[config.mk]
export PLATFORM = ihp-sg13g2
export DESIGN_NAME = sym_deserializer
export DESIGN_NICKNAME = d
export VERILOG_FILES = /design/src/rtl/sym_deser_pkg.sv /design/src/rtl/sym_deser_obuf.sv /design/src/rtl/sym_deserializer.sv
export SDC_FILE = /design/constraint.sdc
export NUM_CORES = 1
export LEC_CHECK = 0
export BUFFER_PORTS_ARGS = -buffer_cell sg13g2_buf_4
export CORE_AREA = 20 20 83 86
export DETAILED_ROUTE_END_ITERATION = 8
export DIE_AREA = 0 0 103 106
export PLACE_DENSITY = 0.61
export SYNTH_ARGS = -nofsm -noshare
export SYNTH_HDL_FRONTEND = slang
export SYNTH_SLANG_ARGS = --single-unit
[constraint.sdc]
create_clock -name CLK -period 0.8 [get_ports CLK]
set_clock_uncertainty 0.05 [all_clocks]
set_input_delay 0 -clock CLK [delete_from_list [all_inputs] [get_ports CLK]]
set_output_delay 0 -clock CLK [all_outputs]
set_load 0.01 [all_outputs]
[src/rtl/sym_deser_pkg.sv]
// sym_deser_pkg: shared types and sizing helpers for the symbol deserializer.
// Revision 1.0
`default_nettype none

package sym_deser_pkg;

   typedef enum logic [0:0] {
      EMPTY = 1'b0,
      FULL  = 1'b1
   } obuf_state_t;

   function automatic int word_w(input int sym_w, input int nsym);
      return sym_w * nsym;
   endfunction

   function automatic int cnt_w(input int nsym);
      return $clog2(nsym);
   endfunction

endpackage

`default_nettype wire

[src/rtl/sym_deser_obuf.sv]
// sym_deser_obuf: registered word output with valid/ready handshake; optional parity
// bit under SYM_DESER_PARITY_EN. Revision 1.0
`default_nettype none

module sym_deser_obuf
   import sym_deser_pkg::*;
#(
   parameter int WORD_W = 8
) (
   input  logic              clk,
   input  logic              rst,
   input  logic              load,
   input  logic [WORD_W-1:0] din,
`ifdef SYM_DESER_PARITY_EN
   input  logic              din_parity,
   output logic              parity,
`endif
   input  logic              out_ready,
   output logic [WORD_W-1:0] dout,
   output logic              valid
);

   obuf_state_t state;
   logic        take;

   // The parent never asserts load while full and stalled, so a load is always taken.
   assign take  = load && ((state == EMPTY) || out_ready);
   assign valid = (state == FULL);

   always_ff @(posedge clk or posedge rst) begin
      if (rst) begin
         state  <= EMPTY;
         dout   <= '0;
`ifdef SYM_DESER_PARITY_EN
         parity <= 1'b0;
`endif
      end else begin
         if (take) begin
            dout   <= din;
`ifdef SYM_DESER_PARITY_EN
            parity <= din_parity;
`endif
         end
         if (state == EMPTY) begin
            if (load)
               state <= FULL;
         end else begin
            if (out_ready && !load)
               state <= EMPTY;
         end
      end
   end

endmodule

`default_nettype wire

[src/rtl/sym_deserializer.sv]
// sym_deserializer: packs SYM_W-bit symbols (first symbol in LSBs) into NSYM-symbol words
// with backpressure; optional O_parity output under SYM_DESER_PARITY_EN. Revision 1.0
`default_nettype none

module sym_deserializer
   import sym_deser_pkg::*;
#(
   parameter int SYM_W = 2,
   parameter int NSYM  = 4
) (
   input  logic                             CLK,
   input  logic                             ASYNCRESET,
   input  logic [SYM_W-1:0]                 I,
   input  logic                             I_valid,
   output logic                             I_ready,
   output logic [word_w(SYM_W, NSYM)-1:0]   O,
   output logic                             O_valid,
`ifdef SYM_DESER_PARITY_EN
   output logic                             O_parity,
`endif
   input  logic                             O_ready
);

   localparam int WORD_W = word_w(SYM_W, NSYM);
   localparam int CNT_W  = cnt_w(NSYM);
   localparam int ACC_W  = WORD_W - SYM_W;
   localparam logic [CNT_W-1:0] LAST = CNT_W'(NSYM - 1);

   logic [CNT_W-1:0]  cnt;
   logic [ACC_W-1:0]  acc;
   logic              last;
   logic              accept;
   logic [WORD_W-1:0] word;

   assign last    = (cnt == LAST);
   assign I_ready = !(last && O_valid && !O_ready);
   assign accept  = I_valid && I_ready;
   // The final symbol goes straight to the output, so the accumulator omits its slot.
   assign word    = {I, acc};

   always_ff @(posedge CLK or posedge ASYNCRESET) begin
      if (ASYNCRESET) begin
         cnt <= '0;
         acc <= '0;
      end else if (accept) begin
         if (last) begin
            cnt <= '0;
         end else begin
            cnt <= cnt + 1'b1;
            acc[cnt*SYM_W +: SYM_W] <= I;
         end
      end
   end

`ifdef SYM_DESER_PARITY_EN
   logic word_parity;
   assign word_parity = ^word;
`endif

   sym_deser_obuf #(
      .WORD_W     (WORD_W)
   ) u_obuf (
      .clk        (CLK),
      .rst        (ASYNCRESET),
      .load       (accept && last),
      .din        (word),
`ifdef SYM_DESER_PARITY_EN
      .din_parity (word_parity),
      .parity     (O_parity),
`endif
      .out_ready  (O_ready),
      .dout       (O),
      .valid      (O_valid)
   );

endmodule

`default_nettype wire
==> flow_metrics.tcl, run 1 <==
set metrics [dict create \
    status "complete, but fails checks" \
    violations "setup timing" \
    wl_metal2_mm 1.158 \
    fin_nets 92 \
    slew_headroom_pct 93.20 \
    rows 16 \
    insertion_delay_ns 0.19 \
    cap_violations 0 \
    grt_setup_unrepaired "yes" \
    n_antenna_cell 0 \
    layout_common_cells "15 x dfrbpq_1, 15 x buf_4, 14 x mux2_1" \
    first_global_vias 483 \
    antenna_found_initial 0 \
    drv_slew 0 \
    fillers 224 \
    cts-buffers-inserted 5 \
    first_iter_violations 20 \
    gp_congestion 0.5011 \
    grt_start_max_net_pins 9 \
    cts_tree "built" \
    setup_viol 12 \
    dpl-instance-area_um2 1537 \
    cp.required_ns 0.82 \
    fin_crit_sh_pct 104.3 \
    instances_no_fill 87 \
    dieArea_um2 10920 \
    yosysUniqueCellTypes 14 \
    initial_utilization_pct 33.08 \
    dp_hpwl_mm 1.460 \
    die_w_um 103 \
    grt_use_total_pct 2.726 \
    syn_area_um2 1248 \
    hold_class "in -> reg" \
    drc_errors 0 \
    max_freq_ghz 1.199 \
    leakagePower_uw 0.1410 \
    seqCellArea_um2 836.4 \
    finalCriticalPeriod_ns 0.8342 \
    final_hold_viol_count 0 \
    pin_count 16 \
    ant_nets 0 \
    multi_input_area_um2 382.8 \
    worst_slack_ns -0.03420 \
    drive_gt1_share_pct 34.48 \
    wl_mm 2.050 \
    numPortBuffers 15 \
    clkTransAtPathRegs_ns 0.06 \
    overflow 0 \
    tightestPinTransition_ns 0.1705 \
    synth.avg_cell_area_um2 26.56 \
    placedCellCount 69 \
    tap_cells 0 \
    htreeDepth 2 \
    route.metal4.wl_um 9 \
    path_max_fanout 4 \
    clock_sinks 17 \
    yosys_warnings 1 \
    via_per_inst 5.184 \
    synthCells 47 \
    worstSetupPathType "reg -> reg" \
    routedWlPerCell_um 23.56 \
    synth_nets 53 \
    die_h_um 106 \
    drv_fanout 0 \
    arrival_ns 0.86 \
    start_kind "register" \
    drt_first_pass_iters 4 \
    core_um2 3774 \
    crit_path_end_kind "register" \
    design_area_um2 1711 \
    clockRootBuffer "buf_2" \
    finalPower_uw 2992 \
    cts.path.max_buffers 2 \
    vias 451 \
    grt_first_pass_wirelength_mm 3.060 \
    yosysSeqAreaShare_pct 66.72 \
    route.metal3.wl_um 883 \
    ir_drop_v 0.01534 \
    ys_ff_latch 17 \
    syn2layout_area_growth_pct 37.06 \
    powerDensity_nw_per_um2 1749 \
]
[kinds of logic (layout without fill, tap and decap cells)]
family	Yosys count	count (layout)	share of synthesized area, %
DFF	17	17	66.72
muxes	14	14	20.35
and+or+nand+nor	9	9	6.831
buffers and inverters	4	44	3.198
AOI/OAI and AO/OA	3	3	2.907
[path summary, 6_finish.rpt]
kind                            start  slack [ns]        endpoint  cells after the start
max reg2reg                    cnt[0]       -0.03          acc[2]                      4
min                           O_ready        0.02    u_obuf.valid                      3
min reg2reg                    acc[4]        0.27          acc[4]                      1
max                            cnt[0]       -0.03          acc[2]                      4
min in group asynchronous  ASYNCRESET        0.10  u_obuf.dout[7]                      2
max in group asynchronous  ASYNCRESET        0.43          acc[2]                      3
[final cells by class]
type	instances	area share, %
Multi-Input combinational cell	26	22.38
Timing Repair Buffer	33	24.18
Inverter	3	0.9544
Clock buffer	5	2.651
Clock inverter	3	0.9544
Sequential cell	17	48.89
[synthesized netlist by cell type]
cell | number | share of area (%)
nor2b_2 | 1 | 1.0
buf_8 | 1 | 1.9
nor3_1 | 1 | 0.73
nand3b_1 | 1 | 1.0
nand4_1 | 1 | 0.87
and2_1 | 1 | 0.73
a21oi_1 | 1 | 0.73
nor2_1 | 3 | 1.7
dfrbpq_1 | 17 | 67
nand3_1 | 1 | 0.73
inv_1 | 3 | 1.3
mux2_1 | 14 | 20
a21oi_2 | 1 | 1.2
a21o_1 | 1 | 1.0
[registers in the layout, summed over array words and instances (netlist names)]
| register | cells |
|---|---|
| acc | 6 |
| u_obuf.dout | 8 |
| cnt | 2 |
| u_obuf.valid | 1 |
[metrics by stage]
| step | hold slack [ns] | worst slack (ns) | util, % | TNS [ns] |
|---|---|---|---|---|
| after floorplan | 0.05736 | 0.008856 | - | 0 |
| after global placement | 0.1507 | -0.01362 | 40.72 | -0.1034 |
| after detailed placement | 0.1515 | -0.03982 | 40.72 | -0.3439 |
| after CTS | 0.02409 | -0.03793 | 44.47 | -0.2518 |
| after global routing | 0.01913 | -0.08796 | 45.34 | -0.9392 |
| final | 0.02366 | -0.03420 | 45.34 | -0.2760 |
[worst max-delay path: stages, from the launching register on]
cell	delay (ns)
dfrbpq_2	0.21
buf_1	0.08
and2_1	0.09
nor2b_2	0.13
mux2_1	0.17
[where the power goes]
group | internal (uW) | total, uW | switching (uW)
combinational | 558 | 822 | 264
sequential | 1700 | 1840 | 141
clock | 135 | 325 | 190
total | 2400 | 2990 | 595
[metal layers]
metal   vias up  global-route usage, %  share of wire [%]
Metal1      256                      -                  -
Metal2      191                  6.897                 56
Metal3        4                  4.378                 43
Metal4        0                      0               0.44
Metal5        -                      0                  0
[repair_timing]
action | in CTS | in global routing
pin swaps | 0 | 3
endpoints found under the setup margin | 10 | 15
resized for setup | 2 | 2
setup buffers | 3 | 5
hold buffers | 3 | 0
endpoints found under the hold margin | 9 | 0
Power figures use the tool's default switching activity.
==> inputs of run 2 (changes only) <==
Settings changed: ABC_AREA from default to 1, PLACE_DENSITY 0.61 to 0.63.
==> run 2 against run 1 <==
  * The flow now finishes without violations
  * Global-route usage is 0.62 points higher
  * Core utilization grew 2.7 points
  * Combinational power shrank 8.0%
  * Design area is 5.9% higher
  * Largest cell class unchanged
  * Count of clock-buffer cells in the layout did not move
  * Synthesized cell count up 68%
  * Non-clock buffer count unchanged
  * Highest routed layer unchanged
  * Maximum frequency is 4.3% higher
  * Die area unchanged
  * Worst hold slack better by 0.018 ns
  * Critical path type unchanged
==> flow_metrics.tcl, run 2 <==
set metrics [dict create \
    status "completed" \
    layout_commonest_cell "nand2_1" \
    rows 16 \
    cts_tree "built" \
    ys_ff_latch 17 \
    ir_drop_v 0.009863 \
    reg2reg_depth 5 \
    path_max_fanout 4 \
    fin_nets 124 \
    ys.flop_type "dfrbpq_1" \
    powerDensity_nw_per_um2 1584 \
    drv_fanout 0 \
    die_h_um 106 \
    max_freq_ghz 1.251 \
    dieArea_um2 10920 \
    cap_violations 0 \
    htreeDepth 2 \
    finalCriticalPeriod_ns 0.7996 \
    hold_path_depth 5 \
    cp_num_buf_inv 3 \
    finalPower_uw 2870 \
    p_int_uw 2189 \
    r2r_end "acc[5]" \
    first_global_vias 668 \
    synthTopCellsByArea "dfrbpq_1 64%, nand2_1 18%, inv_1 4.2%, o21ai_1 4.2%, nand3_1 2.8%" \
    grt_use_total_pct 3.343 \
    r2r-start "cnt[0]" \
    layout_common_cells "26 x nand2_1, 18 x buf_4, 14 x dfrbpq_1" \
    power_switching_uw 681.3 \
    ff2ff_setup_slack_ns 0.0004 \
    grt_start_max_net_pins 9 \
    yosysUniqueCellTypes 11 \
    syn2layout_area_growth_pct 39.33 \
    initial_utilization_pct 34.47 \
    drv_slew 0 \
    insertion_delay_ns 0.19 \
    pwr-share-clk_pct 11.6 \
    slowest_stage "dfrbpq_2" \
    slowest_delay_ns 0.20 \
    crit_chain "buf_2 -> inv_2 -> nand3_1 -> buf_4 -> o21ai_1" \
    yosys_warnings 1 \
    cts-buffers-inserted 5 \
    fillers 221 \
    largest_reg_flops 8 \
    drc_errors 0 \
    gp_congestion 0.4880 \
    synthTopCellsByCount "32 x nand2_1, 17 x dfrbpq_1, 10 x inv_1, 6 x o21ai_1, 5 x nor2_1" \
    n_antenna_cell 0 \
    top_register "u_obuf.dout" \
    synth_nets 85 \
    netSwitchingFraction_pct 23.73 \
    syn_area_um2 1301 \
    first_iter_violations 44 \
    clkTransAtPathRegs_ns 0.06 \
    arrival_ns 0.81 \
    start_kind "register" \
    vias 624 \
    overflow 0 \
    yosysSeqAreaShare_pct 64.02 \
    grt_first_pass_wirelength_mm 3.823 \
    setup_viol 0 \
    tightestPinTransition_ns 0.1536 \
    synth_area_leader_cell "dfrbpq_1" \
    tap_cells 0 \
    ant_nets 0 \
    slew_headroom_pct 93.87 \
    antenna_found_initial 0 \
    drive_gt1_share_pct 35.29 \
    worstSetupPathType "reg -> reg" \
    synthCells 79 \
    numPortBuffers 15 \
    crit_family "buffers and inverters" \
    synth.avg_cell_area_um2 16.47 \
    reg.largest.list "u_obuf.dout: 8 flops, acc: 6 flops, cnt: 2 flops" \
    via_per_inst 5.244 \
    pin_count 16 \
    seqPwrFrac_pct 62.1 \
    leakagePower_uw 0.1356 \
    routedWlPerCell_um 19.76 \
    wl_mm 2.351 \
    clock_sinks 17 \
    final_util_pct 48.03 \
    dp_hpwl_mm 1.659 \
    cp-endpoint "acc[5]" \
    p_comb_share_pct 26.3 \
    cp.required_ns 0.81 \
    final_hold_viol_count 0 \
    synth_top_area_share_pct 64.02 \
    grt_setup_unrepaired "yes" \
    hold_class "in -> reg" \
    clockRootBuffer "buf_2" \
    cts.path.max_buffers 2 \
    fin_crit_sh_pct 99.95 \
    yosysMostFrequentCell "nand2_1" \
    cp-startpoint "cnt[0]" \
    die_w_um 103 \
    drt_first_pass_iters 4 \
    core_um2 3774 \
    crit_path_end_kind "register" \
    cp_num_cells 5 \
]
-- run 2: worst min-delay path by stage --
stage               startpoint  slack (ns)        endpoint
detailed placement        I[1]        0.13  u_obuf.dout[7]
CTS                    I_valid        0.03          cnt[0]
floorplan                 I[0]        0.05  u_obuf.dout[6]
finish                 O_ready        0.04    u_obuf.valid
global route           O_ready        0.06    u_obuf.valid
global placement          I[1]        0.12  u_obuf.dout[7]
-- run 2: cell families after synthesis --
logic type / share of synthesized area, %
simple gates: 26.22
flops: 64.02
buf+inv: 4.881
compound gates: 4.881
-- run 2: per-stage QoR --
| stage | area [um^2] | std cells | setup WS [ns] | TNS [ns] | hold slack (ns) |
|---|---|---|---|---|---|
| 6_report | 1813 | 119 | 0.0003932 | 0 | 0.04169 |
| 5_1_grt | 1813 | 119 | -0.06305 | -0.4902 | 0.05882 |
| 4_1_cts | 1736 | 115 | 0.001553 | 0 | 0.02883 |
| 3_5_place_dp | 1586 | 102 | 0.01943 | 0 | 0.1275 |
| 3_3_place_gp | 1586 | 102 | 0.02255 | 0 | 0.1242 |
| 2_1_floorplan | 1301 | 79 | 0.05795 | 0 | 0.04741 |
-- run 2: worst reg2reg max path: stages (launching register included) --
cell      delay, ns
dfrbpq_2       0.20
buf_2          0.09
inv_2          0.04
nand3_1        0.09
buf_4          0.11
o21ai_1        0.09
-- run 2: cell type report --
| type | instances | area [um^2] | area share [%] |
|---|---|---|---|
| timing repair buffer | 33 | 422.8 | 23.32 |
| inverter | 10 | 59.88 | 3.303 |
| clock buffer | 5 | 45.36 | 2.502 |
| sequential | 17 | 838.3 | 46.25 |
| multi-input combinational | 51 | 430.0 | 23.72 |
| clock inverter | 3 | 16.33 | 0.9009 |
-- run 2: power groups by stage --
stage                     logic, uW  clock network, uW  registers, uW
after detailed placement        668                  0           1780
final                           756                332           1780
after global routing            854                371           1810
after global placement          661                  0           1780
after CTS                       697                344           1770
after floorplan                 278                  0           1790
-- run 2: repair_timing --
action	CTS	global route
pin swaps	1	8
hold buffers	5	0
resized for setup	3	14
endpoints found under the hold margin	11	0
endpoints found under the setup margin	5	15
setup buffers	0	4
-- run 2: per-layer routing --
layer	GRT usage (%)	vias up	wire length, um
Metal5	0	-	0
Metal4	0	0	24
Metal3	4.773	8	991
Metal2	9.287	280	1335
Metal1	-	336	-
